## src/rtl/moore_pkg.sv

```systemverilog
// rtl/moore_pkg.sv - shared types and constants for the Moore sequence detector
package moore_pkg;

  // Match mode: overlapping keeps the matched history after a hit,
  // non-overlapping restarts from an empty history.
  typedef enum logic {
    MODE_NONOVERLAP = 1'b0,
    MODE_OVERLAP    = 1'b1
  } mode_e;

  localparam logic [3:0] DEFAULT_PATTERN = 4'b1011;

  // States S0..SN need clog2(N+1) bits.
  function automatic int state_w(input int n);
    return $clog2(n + 1);
  endfunction

endpackage

```

## src/rtl/moore_seq_next.sv

```systemverilog
// rtl/moore_seq_next.sv - combinational next-state (prefix fallback) for the detector
//   state     : current matched-prefix length k
//   x         : incoming serial bit
//   pattern   : pattern, bit [PATTERN_W-1] expected first
//   mode      : overlap / non-overlap
//   state_nxt : longest prefix of pattern that is a suffix of (prefix_k', x)
module moore_seq_next
  import moore_pkg::*;
#(
  parameter int PATTERN_W = 4
) (
  input  logic [state_w(PATTERN_W)-1:0] state,
  input  logic                          x,
  input  logic [PATTERN_W-1:0]          pattern,
  input  mode_e                         mode,
  output logic [state_w(PATTERN_W)-1:0] state_nxt
);

  localparam int N  = PATTERN_W;
  localparam int SW = state_w(PATTERN_W);

  always_comb begin : next_calc
    int ks;
    int kp;
    logic [N-1:0] cand;
    logic [N-1:0] pref;
    logic [N-1:0] mask;

    ks = int'(state);
    // Illegal encodings and a completed non-overlap match both restart
    // from an empty history.
    if (ks > N) begin
      kp = 0;
    end else if (mode == MODE_NONOVERLAP && ks == N) begin
      kp = 0;
    end else begin
      kp = ks;
    end

    // cand holds the first kp pattern bits followed by x, right-aligned so
    // bit 0 is the newest bit. Bits above kp are zero and masked below.
    cand = ((pattern >> (N - kp)) << 1) | {{(N-1){1'b0}}, x};

    state_nxt = '0;
    pref      = '0;
    mask      = '0;
    // Ascending scan: the last qualifying j is the longest fallback.
    for (int j = 1; j <= N; j++) begin
      pref = pattern >> (N - j);
      mask = {N{1'b1}} >> (N - j);
      if (j <= kp + 1 && ((cand ^ pref) & mask) == '0) begin
        state_nxt = j[SW-1:0];
      end
    end
  end

endmodule

```

## src/rtl/moore_seq_detector.sv

```systemverilog
// rtl/moore_seq_detector.sv - runtime-loadable Moore serial pattern detector with match counter
//   clk, rst            : clock, asynchronous active-high reset
//   en, x               : sample enable and serial bit
//   pat_load, pat_in,
//   ovl_in              : synchronous load of pattern and match mode
//   cnt_clr             : synchronous clear of match_cnt
//   y                   : high while in the full-match state
//   match_cnt           : saturating match count
//   state_o             : matched-prefix length
module moore_seq_detector
  import moore_pkg::*;
#(
  parameter int                   PATTERN_W = 4,
  parameter logic [PATTERN_W-1:0] PATTERN   = DEFAULT_PATTERN,
  parameter bit                   OVERLAP   = 1'b1,
  parameter int                   CNT_W     = 8
) (
  input  logic                          clk,
  input  logic                          rst,
  input  logic                          en,
  input  logic                          x,
  input  logic                          pat_load,
  input  logic [PATTERN_W-1:0]          pat_in,
  input  logic                          ovl_in,
  input  logic                          cnt_clr,
  output logic                          y,
  output logic [CNT_W-1:0]              match_cnt,
  output logic [state_w(PATTERN_W)-1:0] state_o
);

  localparam int              SW     = state_w(PATTERN_W);
  localparam logic [SW-1:0]   S_FULL = SW'(PATTERN_W);

  logic [PATTERN_W-1:0] pattern_q;
  mode_e                mode_q;
  logic [SW-1:0]        state_q;
  logic [SW-1:0]        state_nxt;
  logic                 state_bad;
  logic                 hit;

  moore_seq_next #(
    .PATTERN_W (PATTERN_W)
  ) u_next (
    .state     (state_q),
    .x         (x),
    .pattern   (pattern_q),
    .mode      (mode_q),
    .state_nxt (state_nxt)
  );

  assign state_bad = (state_q > S_FULL);
  assign hit       = en && !state_bad && (state_nxt == S_FULL);
  assign state_o   = state_q;

  // y is registered alongside the state so it always equals (state_q == SN).
  always_ff @(posedge clk or posedge rst) begin
    if (rst) begin
      pattern_q <= PATTERN;
      mode_q    <= mode_e'(OVERLAP);
      state_q   <= '0;
      y         <= 1'b0;
      match_cnt <= '0;
    end else if (pat_load) begin
      pattern_q <= pat_in;
      mode_q    <= mode_e'(ovl_in);
      state_q   <= '0;
      y         <= 1'b0;
      match_cnt <= '0;
    end else begin
      if (state_bad) begin
        state_q <= '0;
        y       <= 1'b0;
      end else if (en) begin
        state_q <= state_nxt;
        y       <= (state_nxt == S_FULL);
      end

      if (cnt_clr) begin
        match_cnt <= '0;
      end else if (hit && match_cnt != {CNT_W{1'b1}}) begin
        match_cnt <= match_cnt + 1'b1;
      end
    end
  end

endmodule

```

## config.mk

```make
export PLATFORM = ihp-sg13g2
export DESIGN_NAME = moore_seq_detector
export DESIGN_NICKNAME = d
export VERILOG_FILES = /design/src/rtl/moore_pkg.sv /design/src/rtl/moore_seq_next.sv /design/src/rtl/moore_seq_detector.sv
export SDC_FILE = /design/constraint.sdc
export NUM_CORES = 1
export LEC_CHECK = 0
export BUFFER_PORTS_ARGS = -buffer_cell sg13g2_buf_2
export CORE_MARGIN = 20
export CORE_UTILIZATION = 45
export CTS_BUF_LIST = sg13g2_buf_16
export DETAILED_ROUTE_END_ITERATION = 7
export PLACE_DENSITY = 0.67
export SYNTH_ARGS = -nofsm -noshare
export SYNTH_HDL_FRONTEND = slang
export SYNTH_SLANG_ARGS = --single-unit
```

## constraint.sdc

```tcl
create_clock -name clk -period 3.4 [get_ports clk]
set_input_delay 0.68 -clock clk [delete_from_list [all_inputs] [get_ports clk]]
set_output_delay 0.68 -clock clk [all_outputs]
set_load 0.01 [all_outputs]
```

# Yosys cells after proc, flatten, opt, wreduce, memory -nomap -nowiden
# Cells that the tools add are included.
dict set report word_totals {
  ff_bits 17
  in_bits 11
  output_inout_bits 12
  wordCells 54
}
dict set report op_classes {
  addsub 3
  order_cmp 6
  eq_ne 3
  shifts 1
  n_mux 15
  n_bitwise 6
  reduce_logical 15
}
# cell n
set ops {}
lappend ops {{3-bit by 32-bit <= comparator with 1-bit output, first input constant} 2}
lappend ops {{32-bit by 2-bit adder with 32-bit output, second input constant} 1}
lappend ops {{2-bit by 32-bit <= comparator with 1-bit output, first input constant} 1}
lappend ops {{4-bit by 32-bit <= comparator with 1-bit output, first input constant} 1}
lappend ops {{4-bit by 32-bit >> shifter with 3-bit output} 1}
lappend ops {{3-bit 2-to-1 mux} 8}
lappend ops {{8-bit 2-to-1 mux} 3}
lappend ops {{4-bit zero test} 4}
lappend ops {{8-bit by 1-bit adder with 8-bit output, second input constant} 1}
lappend ops {{1-bit logical AND} 8}
lappend ops {{8-bit inequality test, second input constant} 1}
lappend ops {{3-bit == test, second input constant} 2}
lappend ops {{3-bit greater-than comparator, second input constant} 2}
lappend ops {{3-bit nonzero test} 2}
lappend ops {{1-bit 2-to-1 mux} 4}
lappend ops {{4-bit by 1-bit bitwise OR with 4-bit output} 1}
lappend ops {{3-bit by 3-bit subtractor with 4-bit output, first input constant} 1}
lappend ops {{4-bit XOR} 1}
lappend ops {{3-bit XOR} 1}
lappend ops {{2-bit XOR} 1}
lappend ops {{1-bit zero test} 1}
lappend ops {{1-bit inverter} 1}
lappend ops {{1-bit XOR} 1}

# Logic depth before layout (Yosys ltp)
# Gate-level depths: netlist (run 1).
dict set report logic_depth {
  depth_word 20
  ltp_mapped 9
  ltp_nobuf 7
}

# Hierarchy
# A second synthesis (run 1) with hierarchy kept.
dict set report hier_totals {
  cells_unflattened 139
  area_unflattened_um2 1993.9
}
# mod n_inst cells_each area_per_inst_um2 seq_area_each_um2
set modules_own_cells {}
lappend modules_own_cells {moore_seq_detector 1 92 1518.6 832.8}
lappend modules_own_cells {moore_seq_next 1 47 475.3 0.0}

# Worst setup path after synthesis (run 1)
# No wires, ideal clock.
dict set report synth_timing {
  path_type {input port to flip-flop}
  startpoint {input port x}
  endpoint {register match_cnt[2]}
  setup_time_ps 122
  t_arrival_ps 1601
  t_required_ps 3278
  slack_ps 1676
  cell_stages 8
  path_buffers 2
  cell_sequence {buf_1 xor2_1 o21ai_1 or4_1 buf_4 nor4_1 xnor2_1 nor2_1}
}
dict set report synth_via {
  elab_chain_cells 12
  word_cells_on_any_way 21
  classes_between {1 x eq/ne; 4 x mux; 5 x bitwise; 11 x reduce/logical}
}
# item line_no
set synth_rtl {}
lappend synth_rtl {{from (decl)} moore_seq_detector.sv:21} ;# input logic x,
lappend synth_rtl {{4-bit by 1-bit bitwise OR with 4-bit output *} moore_seq_next.sv:42} ;# cand = ((pattern >> (N - kp)) << 1) | {{(N-1){1'b0}}, x};
lappend synth_rtl {{1-bit XOR} moore_seq_next.sv:51} ;# if (j <= kp + 1 && ((cand ^ pref) & mask) == '0) begin
lappend synth_rtl {{4-bit zero test} moore_seq_next.sv:51}
lappend synth_rtl {{1-bit logical AND} moore_seq_next.sv:51}
lappend synth_rtl {{1-bit 2-to-1 mux} moore_seq_next.sv:51}
lappend synth_rtl {{3-bit 2-to-1 mux (2 in series)} moore_seq_next.sv:51}
lappend synth_rtl {{3-bit 2-to-1 mux *} moore_seq_next.sv:51}
lappend synth_rtl {{3-bit == test *} moore_seq_detector.sv:52} ;# assign hit = en && !state_bad && (state_nxt == S_FULL);
lappend synth_rtl {{1-bit logical AND *} moore_seq_detector.sv:52}
lappend synth_rtl {{1-bit logical AND *} moore_seq_detector.sv:80} ;# end else if (hit && match_cnt != {CNT_W{1'b1}}) begin
lappend synth_rtl {{3-bit nonzero test (no line) *} n/a}
lappend synth_rtl {{to (signal assigned)} moore_seq_detector.sv:81} ;# match_cnt <= match_cnt + 1'b1;
lappend synth_rtl {{to (decl)} moore_seq_detector.sv:27} ;# output logic [CNT_W-1:0] match_cnt,
# Every way passes the cells marked *; elsewhere a longest branch is shown, timed or not.
# A chain may end at the register's enable or synchronous reset.

# Worst setup path in the final report (run 1)
dict set report layout_timing {
  startpoint {register state_q[0], in the netlist state_o[0]}
  endpoint {register match_cnt[2]}
}
dict set report layout_via {
  elab_chain_cells 17
  word_cells_on_any_way 34
  classes_between {2 x add/sub; 6 x order compare; 2 x eq/ne; 1 x shift; 6 x mux; 4 x bitwise; 13 x reduce/logical}
}
# item line_no
set layout_rtl {}
lappend layout_rtl {{from (decl)} moore_seq_detector.sv:36} ;# logic [SW-1:0] state_q;
lappend layout_rtl {{from (signal assigned)} moore_seq_detector.sv:74} ;# state_q <= state_nxt;
lappend layout_rtl {{parallel branches: the longest is 14 deep, another holds 32-bit by 2-bit adder with 32-bit output} n/a}
lappend layout_rtl {{1-bit logical AND *} moore_seq_detector.sv:52}
lappend layout_rtl {{1-bit logical AND *} moore_seq_detector.sv:80}
lappend layout_rtl {{3-bit nonzero test (no line) *} n/a}
# Mark *: on every way between the ends.

==> run metrics, run 1 <==
outcome completed; max-fanout violation count 0; PD cells 262 mW/mm^2; Nets 183; fraction of layout cells with a size suffix above 1 17.6%; Synth cell types 31; combinational share of power 12.2%; Die X 107 um; kind of critical path reg2reg; NetSw 121 uW; Register-to-Register Path Depth 8; final hold violation count 0; IO Port Bufs 22; CP Launch Point state_o[0]; clock sinks 16; final worst-path cycle share 51.3%; Post-DP HPWL 3120 um; Num CTS Buffers 5; reg-to-reg setup timing slack 1.65 ns; CP endpoint kind register; Max Transition Viols Final 0; Vias 1,062; Starting Density 47.4%; Core ar. 0.00429 sq mm; Req. time, crit path 3.41 ns; final setup skew 0.00258 ns; grt ovf 0; post-route insts no fill 170; Yosys top cell area share 38.5%; H-tree levels 2; Slew Limit Headroom 87.3%; flip-flop and latch count after synthesis 16; static leakage 0.129 uW; Post-Syn Area 0.00203 sq mm; Synth warnings 1; Mean Syn Cell Area 14.1 sq um; area delta synth->final 18.3%; syn nets 155; MaxCap Viol Count 0; drt first pass iters 4; setup_tns 0 ns; DRT Wirelength 3900 um; die area 0.0115 sq mm; Pint 508 uW; number of fill cells 255; min Tclk post-route 1.75 ns; Total Routing Usage GR 5.41%; Die Y 107 um; dominant cells by area after synthesis dfrbpq_1 39%, nor2_1 6.4%, a21oi_1 5.8%; switching share of power 19.3%; CTS hold repair buffers 0; biggest area consumer among synthesized cells dfrbpq_1; first-pass GRT wire length 6450 um; Final Wtd Congestion 0.482; Synth Instances 144; hold crit path type reg2reg; setup bufs post-CTS 0; vias in the first global route 1,043; Worst-Skew Late Latency 0.13 ns; Worst-Margin Slew 0.317 ns; Post-CTS Resized 0; worst reg2reg endpoint match_cnt[2]; drc violations 0; Critical R2R Launch state_o[0]; row cnt 17; DRT iter0 DRCs 123; Peak Freq 573 MHz; register share of total power 43.0%; Inst Count DP 165; largest net degree at the start of global routing 9; crit path DAT 1.76 ns; unrepaired setup endpoints after global routing false; tapcell count 0; Critical Path Sink match_cnt[2]; clock buffer depth 2; post-route ant nets 0; Top Ports 23; crit-path max FO 7; CTS tree done; startpoint types register; Worst-path clk slew 0.02 ns; Clk pwr share 44.8%; CTS Root Cell buf_16; Vias/cell 6.25; ANT cells 0; routed len/inst 22.9 um; maximum vdd drop 0.00256 V; antenna violations before repair 0; Final Setup Violations 0; sequential area share after synthesis 38.5%
## critical path, cell delays in order (launching register included)
cell      delay [ns]
dfrbpq_1        0.19
buf_1           0.16
nor2_2          0.11
a221oi_1        0.31
a221oi_1        0.16
or4_1           0.28
nor4_1          0.23
xnor2_1         0.14
nor2_1          0.05
## registers in the layout (all words and copies together) (netlist names)
| signal | cells |
|---|---|
| state_o | 3 |
| mode_q | 1 |
| match_cnt | 8 |
| pattern_q | 4 |
## cell usage after synthesis (all sizes together)
| master | number |
|---|---|
| xnor2 | 7 |
| a21oi | 13 |
| buf | 8 |
| and3 | 1 |
| nor4 | 6 |
| o21ai | 12 |
| nor2 | 19 |
| nand3b | 2 |
| nand4 | 1 |
| or4 | 1 |
| mux2 | 2 |
| inv | 10 |
| nand2 | 10 |
| a221oi | 2 |
| nand2b | 3 |
| a22oi | 2 |
| a21o | 3 |
| and2 | 1 |
| nand3 | 8 |
| dfrbpq | 16 |
| or3 | 1 |
| nor3 | 4 |
| or2 | 2 |
| xor2 | 3 |
| nor2b | 7 |
## routing by layer
| metal | up-vias | global-route usage (%) | wire (um) |
|---|---|---|---|
| Metal5 | - | 0 | 0 |
| Metal2 | 468 | 14.8 | 2200 |
| Metal3 | 37 | 7.80 | 1560 |
| Metal1 | 557 | - | - |
| Metal4 | 0 | 0 | 142 |
## layout make-up
cell class	count	area, sq um	share of cell area [%]
flip-flops and latches	16	784	32.6
clock buffers	5	227	9.43
multi-input cells	110	1090	45.3
inverters	10	54.4	2.26
repair buffers	29	250	10.4
## power by group through the flow
stage / logic [uW] / clock network (uW) / registers (uW)
after global placement: 74.6 / 0 / 272
final: 76.7 / 282 / 271
after global routing: 85.0 / 296 / 272
after CTS: 76.3 / 286 / 271
after floorplan: 58.8 / 0 / 272
after detailed placement: 75.9 / 0 / 272
## placed cells by master (no fill, tap or decap), drive strengths merged, types with 2 or more instances in the layout
cell type / count
a22oi: 2
or2: 2
xor2: 3
nand3: 8
a221oi: 2
a21o: 3
nor2: 19
mux2: 2
nor4: 6
inv: 10
nor2b: 7
buf: 34
a21oi: 13
o21ai: 12
xnor2: 7
nand3b: 2
nor3: 4
dfrbpq: 16
nand2b: 3
nand2: 10
## metrics by stage
step / util (%) / hold WS (ns) / cell area (sq um) / power, uW / worst slack [ns]
floorplan: - / 0.282 / 2030 / 330 / 1.68
global placement: 50.8 / 0.313 / 2180 / 347 / 1.61
detailed placement: 50.8 / 0.310 / 2180 / 348 / 1.59
CTS: 56.1 / 0.316 / 2410 / 633 / 1.65
global route: 56.1 / 0.333 / 2410 / 653 / 1.46
finish: 56.1 / 0.311 / 2410 / 629 / 1.65
## worst min path at each step
stage	startpoint	endpoint	slack (ns)	depth (start not counted)
after global routing	match_cnt[7]	match_cnt[7]	0.33	2
after global placement	match_cnt[7]	match_cnt[7]	0.31	2
after floorplan	mode_q	mode_q	0.28	2
after detailed placement	match_cnt[7]	match_cnt[7]	0.31	2
after CTS	match_cnt[7]	match_cnt[7]	0.32	2
final	match_cnt[7]	match_cnt[7]	0.31	2
## cells by family after synthesis
family / synth area share [%]
AOI/OAI and AO/OA: 15.5
xor gates and xnor gates: 7.14
buffers and inverters: 7.85
DFF: 38.5
muxes: 1.78
and+or+nand+nor: 29.2
(Power assumes the default switching activity.)
==> inputs of run 2 (changes only) <==
--- a/config.mk
+++ b/config.mk
@@ -5,6 +5,7 @@
 export SDC_FILE = /design/constraint.sdc
 export NUM_CORES = 1
 export LEC_CHECK = 0
+export ABC_AREA = 1
 export BUFFER_PORTS_ARGS = -buffer_cell sg13g2_buf_2
 export CORE_MARGIN = 20
 export CORE_UTILIZATION = 45
==> constraint.sdc (replaced) <==
create_clock -name clk -period 1.7 [get_ports clk]
set_input_delay 0.34 -clock clk [delete_from_list [all_inputs] [get_ports clk]]
set_output_delay 0.34 -clock clk [all_outputs]
set_load 0.01 [all_outputs]
==> run metrics, run 2 <==
crit path DAT 1.50 ns; NetSw 205 uW; die area 0.0120 sq mm; Final Setup Violations 0; grt ovf 0; Clk pwr share 46.1%; Synth warnings 1; final hold violation count 0; Max Transition Viols Final 0; combinational share of power 9.2%; Main synth FF type dfrbpq_1; first-pass GRT wire length 6500 um; setup_tns 0 ns; Worst-path clk slew 0.02 ns; flip-flop and latch count after synthesis 16; min Tclk post-route 1.49 ns; routed len/inst 18.3 um; Synth Instances 179; antenna violations before repair 0; static leakage 0.129 uW; Inst Count DP 203; crit-path max FO 7; syn nets 190; synth cell count leaders 51 x nand2_1, 21 x nand3_1, 20 x nor2_1; clock sinks 16; clock buffer depth 2; Metal4 usage 0%; Placed Area 0.00237 sq mm; outcome completed; Req. time, crit path 1.71 ns; Slew Limit Headroom 88.5%; ANT cells 0; final setup skew 0.00134 ns; Finished Cell Area 0.00259 sq mm; kind of critical path reg2reg; number of fill cells 256; PD cells 461 mW/mm^2; Top Ports 23; Worst-Skew Late Latency 0.13 ns; area delta synth->final 19.7%; Critical R2R Launch state_o[2]; Num CTS Buffers 5; most common cell in the netlist nand2_1; IO Port Bufs 22; CTS Root Cell buf_16; post-route ant nets 0; Pint 992 uW; switching share of power 17.1%; Post-Syn Area 0.00217 sq mm; drt first pass iters 4; Die X 109 um; Total Routing Usage GR 4.72%; Vias 1,157; CTS hold repair buffers 0; fraction of layout cells with a size suffix above 1 20.7%; MaxCap Viol Count 0; Nets 221; Final Wtd Congestion 0.507; Core Util, Final 58.4%; final worst-path cycle share 87.6%; register share of total power 44.7%; Metal2 Track Usage GR 11.3%; Overall Power 1200 uW; max reg flops 8; post-route insts no fill 208; most common cell after layout, fill and taps aside nand2_1; Vias/cell 5.56; CP endpoint kind register; Synth cell types 21; H-tree levels 2; largest net degree at the start of global routing 9; Die Y 109 um; Starting Density 48.8%; hold crit path type reg2reg; DRT Wirelength 3810 um; sequential area share after synthesis 36.2%; most frequent cells in the layout 51 x nand2_1, 22 x buf_2, 21 x nand3_1, 20 x nor2_1, 17 x inv_1; setup bufs post-CTS 0; tapcell count 0; Post-DP HPWL 3140 um; CP Launch Point state_o[2]; routing usage on Metal3 7.98%; unrepaired setup endpoints after global routing false; biggest area consumer among synthesized cells dfrbpq_1; Largest Register match_cnt; max-fanout violation count 0; Peak Freq 671 MHz; CTS tree done; vias in the first global route 1,181; maximum vdd drop 0.00597 V; Hold Startpoint mode_q; Yosys top cell area share 36.2%; multi-input logic area 0.00122 sq mm; busiest grt layer Metal2; drc violations 0; Seq. cell area 784 sq um; startpoint types register; row cnt 17; Worst-Margin Slew 0.289 ns; Core ar. 0.00444 sq mm; dominant cells by area after synthesis dfrbpq_1 36%, nand2_1 17%, nand3_1 8.8%; DRT iter0 DRCs 40; Mean Syn Cell Area 12.1 sq um; Post-CTS Resized 0
run 2: area by class of cell:
type	instances	area share (%)
inverters	19	4.55
multi-input cells	139	46.9
flip-flops and latches	16	30.2
repair buffers	29	9.65
clock buffers	5	8.74
run 2: final timing paths:
path                                endpoint  slack, ns  cells after the start
min in group asynchronous       pattern_q[3]       0.53                      2
worst min register to register        mode_q       0.31                      2
worst min-delay path                  mode_q       0.31                      2
worst max register to register  match_cnt[0]       0.21                     13
worst max-delay path            match_cnt[0]       0.21                     13
max in group asynchronous         state_o[2]       0.87                      3
run 2: stage by stage:
step / hold slack [ns] / worst slack [ns]
global placement: 0.306 / 0.243
finish: 0.311 / 0.210
global route: 0.336 / 0.00559
CTS: 0.320 / 0.205
detailed placement: 0.312 / 0.215
floorplan: 0.275 / 0.542
run 2: metal layers:
layer / wire length (um) / up-vias
Metal1: - / 637
Metal2: 1970 / 499
Metal3: 1740 / 21
Metal4: 97 / 0
Metal5: 0 / -
run 2: cells by family (layout without fill, tap and decap cells):
group	after synthesis	count (layout)	synth area share, %
and+or+nand+nor	116	116	44.2
AOI/OAI and AO/OA	15	15	6.53
xor gates and xnor gates	8	8	5.36
DFF	16	16	36.2
buffers and inverters	24	53	7.78
run 2: critical path, cell delays in order, from the launching register on:
cell and delay [ns]:
dfrbpq_1 0.25, inv_8 0.05, buf_1 0.09, nor2_1 0.08, nand2_2 0.08, nand2_1 0.07, nand2_1 0.05, nand2_1 0.04
nand3_1 0.11, nor2_1 0.09, nand3_1 0.19, buf_1 0.16, nand3_1 0.05, nand2_1 0.06
run 2: power groups by stage:
| stage | sequential (uW) | combinational, uW | clock [uW] |
|---|---|---|---|
| 2_1_floorplan | 533 | 83.4 | 0 |
| 3_3_place_gp | 539 | 107 | 0 |
| 3_5_place_dp | 539 | 109 | 0 |
| 4_1_cts | 536 | 110 | 558 |
| 5_1_grt | 537 | 125 | 572 |
| 6_report | 535 | 110 | 552 |
==> inputs of run 3 (changes only) <==
--- a/config.mk
+++ b/config.mk
@@ -12,6 +12,7 @@
 export CTS_BUF_LIST = sg13g2_buf_16
 export DETAILED_ROUTE_END_ITERATION = 7
 export PLACE_DENSITY = 0.67
+export RECOVER_POWER = 25
 export SYNTH_ARGS = -nofsm -noshare
 export SYNTH_HDL_FRONTEND = slang
 export SYNTH_SLANG_ARGS = --single-unit
==> run metrics, run 3 (same netlist as run 2, synthesis figures left out) <==
final setup skew 0.00134 ns; hold crit path type reg2reg; Post-DP HPWL 3140 um; Post-CTS Resized 0; antenna violations before repair 0; routed len/inst 18.3 um; combinational share of power 9.1%; worst setup margin 0.210 ns; Hold Startpoint mode_q; vias in the first global route 1,181; CTS hold repair buffers 0; highest-delay cell along the critical path dfrbpq_1; Largest Register match_cnt; Critical R2R Launch state_o[2]; largest net degree at the start of global routing 9; Req. time, crit path 1.71 ns; static leakage 0.129 uW; Top Ports 23; tapcell count 0; min Tclk post-route 1.49 ns; kind of critical path reg2reg; most common cell after layout, fill and taps aside nand2_1; Final Setup Violations 0; register share of total power 44.7%; Total Routing Usage GR 4.72%; maximum vdd drop 0.00597 V; DRT iter0 DRCs 40; final worst-path cycle share 87.6%; number of fill cells 257; CP endpoint kind register; switching share of power 17.1%; Peak Freq 671 MHz; WL Metal2 1970 um; CTS Root Cell buf_16; Die X 109 um; H-tree levels 2; Worst-path clk slew 0.02 ns; die area 0.0120 sq mm; Worst-Margin Slew 0.289 ns; Clk pwr share 46.1%; outcome completed; crit path DAT 1.50 ns; post-route ant nets 0; crit path cell chain inv_8 -> buf_1 -> nor2_1 -> nand2_2 -> nand2_1 -> nand2_1 -> nand2_1 -> nand3_1 -> nor2_1 -> nand3_1 -> buf_1 -> nand3_1 -> nand2_1; max reg flops 8; setup_tns 0 ns; most frequent cells in the layout 51 x nand2_1, 21 x nand3_1, 21 x buf_2, 20 x nor2_1, 17 x inv_1; row cnt 17; Final Wtd Congestion 0.507; ANT cells 0; PD cells 461 mW/mm^2; max-fanout violation count 0; Core ar. 0.00444 sq mm; clock sinks 16; Critical Path Max Stage Delay 0.25 ns; Pint 991 uW; Worst-Skew Late Latency 0.13 ns; Die Y 109 um; CP Launch Point state_o[2]; first-pass GRT wire length 6500 um; clock buffer depth 2; Setup WS pre-CTS 0.215 ns; Slew Limit Headroom 88.5%; Hold Crit Depth 2; setup bufs post-CTS 0; Starting Density 48.8%; Num CTS Buffers 5; Metal4 wire length 97 um; Vias 1,157; drt first pass iters 4; Finished Cell Area 0.00259 sq mm; Max Transition Viols Final 0; DRT Wirelength 3810 um; area delta synth->final 19.6%; final hold violation count 0; NetSw 205 uW; unrepaired setup endpoints after global routing false; fraction of layout cells with a size suffix above 1 20.2%; drc violations 0; MaxCap Viol Count 0; startpoint types register; Vias/cell 5.56; routed wl Metal3 1740 um; Register-to-Register Path Depth 13; Placed Area 0.00237 sq mm; Nets 221; CTS tree done; crit-path max FO 7; grt ovf 0; most numerous cell on the critical path nand2_1; IO Port Bufs 22
-- run 3: changes by cell type in the layout (fill, tap and decap cells not counted) --
| cell | delta |
|---|---|
| buf_2 | -1 |
| buf_1 | +1 |
-- run 3: final cells by class --
| cell class | count | area [sq um] | share of cell area (%) |
|---|---|---|---|
| clock buffers | 5 | 227 | 8.75 |
| inverters | 19 | 118 | 4.55 |
| multi-input cells | 139 | 1220 | 46.9 |
| flip-flops and latches | 16 | 784 | 30.2 |
| repair buffers | 29 | 249 | 9.59 |
-- run 3: worst max-delay path, delay by kind of cell, from the launching register on --
family / cells / cell delay (ns)
buffers and inverters: 3 / 0.30
and+or+nand+nor: 10 / 0.82
DFF: 1 / 0.25
-- run 3: metal layers --
metal   global-route usage, %  share of wire, %  vias to the layer above
Metal4                      0               2.5                        0
Metal3                   7.98                46                       21
Metal2                   11.3                52                      499
Metal1                      -                 -                      637
Metal5                      0                 0                        -
-- run 3: power groups by stage --
stage / Clock, uW / Combinational, uW / Sequential (uW)
2_1_floorplan: 0 / 83.4 / 533
3_3_place_gp: 0 / 107 / 539
3_5_place_dp: 0 / 109 / 539
4_1_cts: 558 / 110 / 536
5_1_grt: 572 / 125 / 537
6_report: 552 / 109 / 535
-- run 3: worst paths after layout --
path	endpoint	slack, ns
hold / removal	mode_q	0.31
hold reg to reg	mode_q	0.31
setup reg to reg	match_cnt[0]	0.21
max in group asynchronous	state_o[2]	0.87
min in group asynchronous	pattern_q[3]	0.53
setup / recovery	match_cnt[0]	0.21
-- run 3: through the flow --
stage / std cells / hold WS, ns / power [uW] / util [%]
6_report: 208 / 0.311 / 1200 / 58.4
5_1_grt: 208 / 0.336 / 1230 / 58.4
4_1_cts: 208 / 0.320 / 1200 / 58.4
3_5_place_dp: 203 / 0.312 / 648 / 53.3
3_3_place_gp: 203 / 0.306 / 646 / 53.3
2_1_floorplan: 179 / 0.275 / 617 / -
